==> src/rtl/dfe_pkg.sv <==
// Shared types and helpers for the PAM4 decision-feedback equaliser:
// FSM state encoding, symbol type, symbol-to-level lookup and saturation.
package dfe_pkg;

    typedef enum logic [1:0] {
        IDLE = 2'd0,
        LOAD = 2'd1,
        RUN  = 2'd2
    } state_t;

    typedef logic [1:0] pam4_sym_t;

    // Symbol 0..3 maps to -3S/2, -S/2, +S/2, +3S/2.
    function automatic int level_of(input pam4_sym_t sym, input int sep);
        case (sym)
            2'd0:    return -(3 * sep) / 2;
            2'd1:    return -sep / 2;
            2'd2:    return sep / 2;
            default: return (3 * sep) / 2;
        endcase
    endfunction

    function automatic longint sat(input longint v, input int w);
        longint hi;
        longint lo;
        hi = (longint'(1) <<< (w - 1)) - 1;
        lo = -hi - 1;
        if (v > hi)
            return hi;
        else if (v < lo)
            return lo;
        else
            return v;
    endfunction

endpackage

==> src/rtl/dfe_pam4_adapt_slicer.sv <==
// Combinational PAM4 slicer: equalised estimate to symbol and ideal level.
// A value sitting exactly on a threshold resolves to the upper symbol.
module pam4_slicer
    import dfe_pkg::*;
#(
    parameter int DW      = 8,
    parameter int SYM_SEP = 56
) (
    input  logic signed [DW-1:0] est,
    output pam4_sym_t            sym,
    output logic signed [DW-1:0] level
);

    localparam logic signed [DW-1:0] THR  = DW'(SYM_SEP);
    localparam logic signed [DW-1:0] ZERO = DW'(0);

    always_comb begin
        if (est >= THR)
            sym = 2'd3;
        else if (est >= ZERO)
            sym = 2'd2;
        else if (est >= -THR)
            sym = 2'd1;
        else
            sym = 2'd0;
        level = DW'(level_of(sym, SYM_SEP));
    end

endmodule

==> src/rtl/dfe_pam4_adapt.sv <==
// PAM4 decision-feedback equaliser with configurable taps and single-cycle feedback.
// Define DFE_SSLMS_ADAPT_EN to enable sign-sign LMS adaptation of the post-cursor taps.
module dfe_pam4_adapt
    import dfe_pkg::*;
#(
    parameter int N_TAPS  = 5,
    parameter int DW      = 8,
    parameter int CW      = 16,
    parameter int FRAC    = 8,
    parameter int SYM_SEP = 56
) (
    input  logic                 clk,
    input  logic                 rstn,
    input  logic                 in_valid,
    input  logic signed [DW-1:0] in_data,
    output logic                 in_ready,
    input  logic                 cfg_valid,
    input  logic [3:0]           cfg_addr,
    input  logic [CW-1:0]        cfg_data,
    output logic                 cfg_ready,
    input  logic                 flush,
    output logic                 out_valid,
    output logic [1:0]           out_sym,
    output logic signed [DW-1:0] out_level,
    output logic signed [DW-1:0] out_est,
    output logic signed [DW-1:0] out_err,
    output logic                 cfg_err,
    output logic [15:0]          drop_cnt,
    output logic [1:0]           state
);

    // Product, ISI sum, accumulator and gain-stage widths; each is wide enough for its worst case.
    localparam int PW = CW + DW;
    localparam int SW = PW + $clog2(N_TAPS);
    localparam int XW = DW + FRAC;
    localparam int AW = ((SW > XW) ? SW : XW) + 1;
    localparam int MW = AW + CW;
    localparam int EW = DW + 1;

    state_t                state_q, state_nxt;
    logic [N_TAPS-1:0]     mask, mask_nxt;
    logic signed [CW-1:0]  coef     [N_TAPS];
    logic signed [CW-1:0]  coef_nxt [N_TAPS];
    logic signed [DW-1:0]  hist     [N_TAPS-1];
    logic signed [DW-1:0]  hist_eff [N_TAPS-1];
    logic signed [SW-1:0]  isi;
    logic signed [AW-1:0]  acc;
    logic signed [MW-1:0]  prod, est_sh;
    logic signed [DW-1:0]  est, level, err;
    logic signed [EW-1:0]  err_full;
    pam4_sym_t             sym;
    logic                  accept, cfg_hit;

    assign in_ready  = (state_q == RUN);
    assign cfg_ready = 1'b1;
    assign state     = state_q;
    assign accept    = in_valid && (state_q == RUN);
    assign cfg_hit   = cfg_valid && (int'(cfg_addr) < N_TAPS);

    // A flush in the same cycle as a sample must hide the old history from that sample.
    always_comb begin
        for (int j = 0; j < N_TAPS - 1; j++)
            hist_eff[j] = flush ? '0 : hist[j];
    end

    always_comb begin
        // NOTE: every always_comb output gets a default first so no path can infer a latch.
        isi = '0;
        for (int k = 1; k < N_TAPS; k++)
            isi = isi + SW'(coef[k]) * SW'(hist_eff[k-1]);
        acc      = (AW'(in_data) <<< FRAC) - AW'(isi);
        prod     = MW'(acc) * MW'(coef[0]);
        est_sh   = prod >>> (2 * FRAC);
        est      = DW'(sat(longint'(est_sh), DW));
        err_full = EW'(est) - EW'(level);
        err      = DW'(sat(longint'(err_full), DW));
    end

    pam4_slicer #(.DW(DW), .SYM_SEP(SYM_SEP)) u_slicer (
        .est   (est),
        .sym   (sym),
        .level (level)
    );

    always_comb begin
        coef_nxt = coef;
        mask_nxt = mask;
`ifdef DFE_SSLMS_ADAPT_EN
        if (accept) begin
            for (int k = 1; k < N_TAPS; k++) begin
                if (err != '0 && hist_eff[k-1] != '0)
                    coef_nxt[k] = CW'(sat(longint'(coef[k]) +
                                  ((err[DW-1] ^ hist_eff[k-1][DW-1]) ? -64'sd1 : 64'sd1), CW));
            end
        end
`endif
        // A host write lands after adaptation so it overrides the update to the same tap.
        for (int k = 0; k < N_TAPS; k++) begin
            if (cfg_hit && cfg_addr == 4'(k)) begin
                coef_nxt[k] = cfg_data;
                mask_nxt[k] = 1'b1;
            end
        end
    end

    always_comb begin
        state_nxt = state_q;
        case (state_q)
            IDLE:    if (cfg_hit) state_nxt = LOAD;
            LOAD:    if (&mask_nxt) state_nxt = RUN;
            default: state_nxt = RUN;
        endcase
    end

    // NOTE: sequential state uses non-blocking assignments so every register samples pre-edge values.
    always_ff @(posedge clk or negedge rstn) begin
        if (!rstn) begin
            state_q   <= IDLE;
            mask      <= '0;
            // NOTE: coefficient and history arrays are plain flops and are reset like any other state.
            for (int k = 0; k < N_TAPS; k++)
                coef[k] <= '0;
            for (int j = 0; j < N_TAPS - 1; j++)
                hist[j] <= '0;
            drop_cnt  <= '0;
            cfg_err   <= 1'b0;
            out_valid <= 1'b0;
            out_sym   <= '0;
            out_level <= '0;
            out_est   <= '0;
            out_err   <= '0;
        end else begin
            state_q   <= state_nxt;
            mask      <= mask_nxt;
            coef      <= coef_nxt;
            out_valid <= accept;
            if (cfg_valid && !cfg_hit)
                cfg_err <= 1'b1;
            if (in_valid && state_q != RUN && drop_cnt != 16'hFFFF)
                drop_cnt <= drop_cnt + 16'd1;
            if (accept) begin
                hist[0] <= level;
                for (int j = 1; j < N_TAPS - 1; j++)
                    hist[j] <= hist_eff[j-1];
                out_sym   <= sym;
                out_level <= level;
                out_est   <= est;
                out_err   <= err;
            end else if (flush) begin
                for (int j = 0; j < N_TAPS - 1; j++)
                    hist[j] <= '0;
            end
        end
    end

endmodule

==> config.mk <==
export PLATFORM = asap7
export DESIGN_NAME = dfe_pam4_adapt
export DESIGN_NICKNAME = d
export VERILOG_FILES = /design/src/rtl/dfe_pkg.sv /design/src/rtl/dfe_pam4_adapt_slicer.sv /design/src/rtl/dfe_pam4_adapt.sv
export SDC_FILE = /design/constraint.sdc
export NUM_CORES = 2
export LEC_CHECK = 0
export BUFFER_PORTS_ARGS = -buffer_cell BUFx2_ASAP7_75t_R
export CORE_ASPECT_RATIO = 0.6
export CORE_MARGIN = 1.5
export CORE_UTILIZATION = 59
export CORNER = BC
export CTS_BUF_LIST = BUFx16f_ASAP7_75t_R
export CTS_CLUSTER_SIZE = 40
export DETAILED_ROUTE_END_ITERATION = 8
export GPL_ROUTABILITY_DRIVEN = 1
export PLACE_DENSITY = 0.81
export SLEW_MARGIN = 0
export SYNTH_ARGS = -nofsm -noshare
export SYNTH_HDL_FRONTEND = slang
export SYNTH_SLANG_ARGS = --single-unit
==> constraint.sdc <==
# times in ps, capacitances in fF
create_clock -name clk -period 1670 [get_ports clk]
set_input_delay 250.5 -clock clk [delete_from_list [all_inputs] [get_ports clk]]
set_output_delay 250.5 -clock clk [all_outputs]
set_load 0.5 [all_outputs]
# After elaboration in Yosys (flattened, before gate mapping)
# Cells that the tools add are included.
[classes] add_sub_neg=6 mul=5 order_cmp=8 n_eq_ne=12 mux=22 n_reduce_logical=17
[op_table] operator="multiplier 16 x 8 -> 24 bit" count=4
[op_table] operator="two-way mux 32 bit" count=2
[op_table] operator="two-way mux 8 bit" count=8
[op_table] operator="multiplier 28 x 16 -> 44 bit" count=1
[op_table] operator="> comparator 28 x 8 -> 1 bit (second input constant)" count=1
[op_table] operator="< comparator 28 x 8 -> 1 bit (second input constant)" count=1
[op_table] operator="subtractor 16 x 27 -> 28 bit" count=1
[op_table] operator="adder 26 x 24 -> 27 bit" count=1
[op_table] operator="adder 25 x 24 -> 26 bit" count=1
[op_table] operator="adder 24 x 24 -> 25 bit" count=1
[op_table] operator="one-hot mux 8 bit (3 select lines)" count=1
[op_table] operator="adder 16 x 1 -> 16 bit (second input constant)" count=1
[op_table] operator="greater-or-equal comparator 8 x 7 -> 1 bit (second input constant)" count=2
[op_table] operator="inequality test 16 bit (second input constant)" count=1
[op_table] operator="logical AND 1 bit" count=10
[op_table] operator="> comparator 9 x 8 -> 1 bit (second input constant)" count=1
[op_table] operator="< comparator 9 x 8 -> 1 bit (second input constant)" count=1
[op_table] operator="subtractor 8 x 8 -> 9 bit" count=1
[op_table] operator="equality test 4 x 2 -> 1 bit (second input constant)" count=2
[op_table] operator="greater-or-equal comparator 8 x 1 -> 1 bit (second input constant)" count=1
[op_table] operator="two-way mux 2 bit" count=4
[op_table] operator="two-way mux 1 bit" count=6
[op_table] operator="inequality test 2 bit (second input constant)" count=3
[op_table] operator="AND reduction 5 bit" count=1
[op_table] operator="other kinds (11)" count=14
[totals] register_bits=163 inputBits=33 out_inout_bits=48

# Longest topological paths before layout
[depth] word_depth=20 mapped_depth=70

# Modules after synthesis
# A second synthesis with hierarchy kept.
[hier_totals] hier_cells=5378 hier_area_um2=603.568
[modules_own_cells] module="dfe_pam4_adapt" instances=1 cells_each=5363 area_each_um2=602.329 seq_area_each_um2=61.790
[modules_own_cells] module="pam4_slicer" instances=1 cells_each=15 area_each_um2=1.239 seq_area_each_um2=0.000

# Worst setup path after synthesis
# No wires, ideal clock.
[synth_timing] path_type="in2reg" from="input flush" to="register out_err[6]" setup_time_ps=6.2 arrival_time_ps=1883.1 required_time_ps=1663.8 setup_slack_ps=-219.3 stages=65 n_path_buf=10 path_cell_list="BUFx6f > BUFx6f > BUFx2 > BUFx2 > BUFx2 > BUFx2 > BUFx2 > BUFx2 > BUFx2 > OR3x1 > FAx1 > XNOR2x2 > FAx1 > INVx1 > FAx1 > FAx1 > FAx1 > INVx1 > [... 29 more ...] > NAND2x1 > OR2x2 > AO21x1 > AND2x2 > AO21x1 > XNOR2x2 > OR3x1 > OR5x2 > OA31x2 > AO21x1 > AOI21x1 > INVx1 > FAx1 > AO211x2 > AO221x1 > AO21x1 > AO21x2 > OAI21x1"
[synth_via] elab_chain_cells=20 elab_cells_between_ends=32
[synth_rtl] element="start, declared" line="dfe_pam4_adapt.sv:21" rtl="input logic flush,"
[synth_rtl] element="two-way mux 8 bit" line="dfe_pam4_adapt.sv:63" rtl="hist_eff[j] = flush ? '0 : hist[j];"
[synth_rtl] element="multiplier 16 x 8 -> 24 bit" line="dfe_pam4_adapt.sv:70" rtl="isi = isi + SW'(coef[k]) * SW'(hist_eff[k-1]);"
[synth_rtl] element="adder 24 x 24 -> 25 bit" line="dfe_pam4_adapt.sv:70"
[synth_rtl] element="adder 25 x 24 -> 26 bit" line="dfe_pam4_adapt.sv:70"
[synth_rtl] element="adder 26 x 24 -> 27 bit (*)" line="dfe_pam4_adapt.sv:70"
[synth_rtl] element="subtractor 16 x 27 -> 28 bit (*)" line="dfe_pam4_adapt.sv:71" rtl="acc = (AW'(in_data) <<< FRAC) - AW'(isi);"
[synth_rtl] element="multiplier 28 x 16 -> 44 bit (*)" line="dfe_pam4_adapt.sv:72" rtl="prod = MW'(acc) * MW'(coef[0]);"
[synth_rtl] element="< comparator 28 x 8 -> 1 bit" line="dfe_pkg.sv:30" rtl="else if (v < lo)"
[synth_rtl] element="[... 5 more ...]"
[synth_rtl] element="two-way mux 2 bit (*)" line="dfe_pam4_adapt_slicer.sv:18" rtl="if (est >= THR)"
[synth_rtl] element="equality test 2 bit, or another cell as far along" line="dfe_pkg.sv:15" rtl="case (sym)"
[synth_rtl] element="one-hot mux 8 bit (3 select lines) (*)" line="dfe_pkg.sv:15"
[synth_rtl] element="via level[3]" line="dfe_pam4_adapt.sv:49" rtl="logic signed [DW-1:0] est, level, err;"
[synth_rtl] element="subtractor 8 x 8 -> 9 bit (*)" line="dfe_pam4_adapt.sv:75" rtl="err_full = EW'(est) - EW'(level);"
[synth_rtl] element="< comparator 9 x 8 -> 1 bit" line="dfe_pkg.sv:30"
[synth_rtl] element="two-way mux 8 bit" line="dfe_pkg.sv:30"
[synth_rtl] element="two-way mux 8 bit (*)" line="dfe_pkg.sv:28" rtl="if (v > hi)"
[synth_rtl] element="end signal, assigned" line="dfe_pam4_adapt.sv:148" rtl="out_err <= err;"
[synth_rtl] element="end, declared" line="dfe_pam4_adapt.sv:26" rtl="output logic signed [DW-1:0] out_err,"
# The timed path passes the listed nets; every way through them passes the cells marked *.
# A chain may end at the register's enable or synchronous reset.

# Final worst setup path
# Ends and elaborated chain as after synthesis.

==> flow_summary_export.csv <==
group,metric,value,unit
outcome,outcome,"finished, violations left",
outcome,violations,"negative setup slack",
detailed_routing,antenna_left,0,
floorplanning,dieArea,1090,µm²
clocking,clockBufferDepth,2,
logic_synthesis,async_flop_share,100,%
logic_synthesis,syn_area_per_cell,0.113,µm²
detailed_routing,routed_wl,12600,µm
global_route,grt_pass1_wl,19700,µm
placed_design,io_buffers,77,
timing,hold_violations,0,
cells_and_area,n_antenna_cell,0,
detailed_routing,drt-pass1-iter-count,5,
detailed_routing,drcViolationCount,0,
global_route,overflow,0,
critical_path,crit_fanout,8,
flow_run,cap_viol_max_count,0,
logic_synthesis,synth-main-ff-cell,"DFFASRHQNx1",
logic_synthesis,ys_seq_area_share,10.4,%
timing,setup_viol,2,
clocking,cts-root-buf,"BUFx16f",
floorplanning,fp.dieH,26.2,µm
cells_and_area,multiInputGateArea,402,µm²
floorplanning,start_util,59.6,%
global_route,grt_pass1_vias,36700,
cells_and_area,final_core_util,66.5,%
clocking,ctsHoldBuffers,0,
timing,fin_skew,9.75,ps
detailed_routing,wire_per_inst,2.34,µm
cells_and_area,nets,5981,
global_route,grt_max_degree,82,
critical_path,crit_top_cell,"FAx1",
timing,grt_setup_unrepaired,"yes",
logic_synthesis,ys_seq_elements,145,
logic_synthesis,ys.warnings.count,1,
timing,worstMarginPinSlew,256,ps
critical_path,critPathRequiredTime,1713,ps
clocking,numCtsBuffers,17,
cells_and_area,drive_gt1_share,34.8,%
critical_path,critPathSlowestCell,"FAx1",
critical_path,arrival,1714,ps
global_route,grt_usage,14.2,%
detailed_routing,vias,39300,
timing,setup_ws,-1.60,ps
detailed_routing,drt_iter0_drc,1136,
floorplanning,placementRows,85,
timing,max_freq,0.598,GHz
floorplanning,core-area,885,µm²
timing,maxSlewViolCount,0,
placed_design,dp_hpwl,10800,µm
clocking,clk_latency,57,ps
placed_design,post_dp_cell_area,569,µm²
floorplanning,ios,81,
detailed_routing,via_per_inst,7.26,
critical_path,critical_path_class,"in -> reg",
placed_design,pre_cts_slack,-101,ps
hold_path,worstHoldPathType,"reg -> reg",
timing,min_period,1672,ps
critical_path,cp-end-kind,"flip-flop",
cells_and_area,ff_latch_area,55.0,µm²
cells_and_area,design_area,589,µm²
cells_and_area,fill_cells,4109,
critical_path,r2r_setup_slack,145,ps
critical_path,critPathLaunchType,"primary input",
timing,fin_crit_sh,100,%
critical_path,max_stage_delay,55,ps
clocking,clk_pin_slew,12,ps
logic_synthesis,synth_cell_types,55,
logic_synthesis,netlist_instances,4671,
placed_design,gp_congestion,0.680,
clocking,htreeDepth,4,
logic_synthesis,syn_area,528,µm²
cells_and_area,area_growth,11.5,%
clocking,cts_sinks,145,
timing,relSlewSlack,20.0,%
floorplanning,fp.dieW,41.6,µm
clocking,cts_tree,"done",
-- synthesized netlist by cell type (11+ instances only) --
cell type / count / area share (%)
AND2x2: 218 / 3.6
AND3x1: 86 / 1.4
AND4x1: 16 / 0.31
AO21x1: 113 / 1.9
AOI21x1: 37 / 0.82
BUFx2: 249 / 3.4
DFFASRHQNx1: 145 / 10
FAx1: 764 / 30
INVx1: 1196 / 9.9
MAJx2: 75 / 1.9
NAND2x1: 131 / 2.2
NOR2x1: 457 / 7.6
OA211x2: 19 / 0.42
OA21x2: 131 / 2.5
OAI21x1: 24 / 0.53
OR2x2: 243 / 4.0
OR3x1: 226 / 3.7
OR4x1: 22 / 0.43
XNOR2x1: 11 / 0.36
XNOR2x2: 279 / 8.5
XOR2x2: 111 / 3.4
-- area by class of cell --
type	count	area share [%]
sequential	145	9.34
clock buffer	17	0.926
multi-input combinational	3057	68.2
tap	213	1.06
inverter	1198	8.93
clock inverter	15	0.733
timing repair buffer	617	9.69
tie	148	1.10
-- repair_timing --
item,4_1_cts,5_1_grt
endpoints found under the setup margin,5,7
gates cloned,1,1
setup buffers,20,52
hold endpoints to repair,0,0
pin swaps,74,126
gates resized for setup,23,51
-- critical path, delay by kind of cell --
| kind | cells | cell delay, ps |
|---|---|---|
| adders and majority gates | 15 | 571 |
| buffers and inverters | 20 | 294 |
| AOI/OAI and AO/OA | 14 | 250 |
| and+or+nand+nor | 13 | 248 |
| xor gates and xnor gates | 3 | 80 |
-- cell families (layout without fill, tap and decap cells) --
logic type	count (synthesis)	after routing	synth area share, %
XOR/XNOR	401	401	12.2
flip-flops	145	145	10.4
adder cells (fa/ha/maj)	839	839	31.4
buffers and inverters	1467	1847	13.8
AO/OA/AOI/OAI	379	379	7.92
other	2	148	0.0166
AND/OR/NAND/NOR	1438	1438	24.2
-- sequential cells by signal, indices dropped and copies added (netlist names) --
register and flops:
cfg_err 1, coef 80, drop_cnt 16, hist 20
mask 5, out_err 8, out_est 7, out_level 5
out_valid 1, state 2
-- stage by stage --
step | std cells | hold WS [ps] | TNS [ps]
floorplan | 4817 | 35.4 | -407
global placement | 5307 | 36.9 | -295
detailed placement | 5307 | 37.3 | -535
CTS | 5357 | 37.7 | 0
global route | 5410 | 38.7 | -162
finish | 5410 | 37.6 | -3.16
-- metal layers --
metal	GRT usage [%]	wire length, µm	share of wire (%)
M2	34.4	3780	30
M3	25.1	5540	44
M4	9.22	3160	25
M5	1.34	139	1.1
M6	0.140	33	0.26
M7	0	0	0
-- cells in the final DEF, fill, tap and decap left out, types with 6 or more instances in the layout --
| master | n |
|---|---|
| OR3x2 | 8 |
| INVx1 | 1187 |
| XNOR2x2 | 279 |
| NOR2x1 | 440 |
| FAx1 | 764 |
| OA22x2 | 8 |
| AND2x2 | 215 |
| OR4x1 | 22 |
| OR2x6 | 7 |
| OA21x2 | 131 |
| AND4x1 | 16 |
| BUFx6f | 41 |
| XNOR2x1 | 11 |
| AO31x2 | 6 |
| NAND2x1 | 131 |
| AO221x1 | 8 |
| AND3x1 | 86 |
| BUFx16f | 17 |
| MAJx2 | 75 |
| OR5x1 | 6 |
| XOR2x2 | 111 |
| AO21x1 | 112 |
| OR2x2 | 237 |
| NOR2x2 | 18 |
| OA211x2 | 19 |
| DFFASRHQNx1 | 145 |
| INVx2 | 11 |
| AND5x1 | 8 |
| BUFx2 | 77 |
| OAI21x1 | 24 |
| BUFx4f | 8 |
| AOI21x1 | 37 |
| BUFx3 | 481 |
| BUFx12f | 9 |
| OR3x1 | 225 |
| TIEHIx1 | 146 |
-- path summary, 6_finish.rpt --
kind                       startpoint     endpoint  cells after the start
min in group asynchronous        rstn  drop_cnt[7]                      1
hold / removal                mask[2]      mask[2]                      1
max in group asynchronous        rstn   out_est[6]                      2
setup reg to reg              hist[5]   out_err[6]                     63
hold reg to reg               mask[2]      mask[2]                      1
setup / recovery                flush   out_err[6]                     65
Power is left out: the tool's default activity adds up to more than one toggle a clock period on the data nets, which glitch-free logic cannot reach.
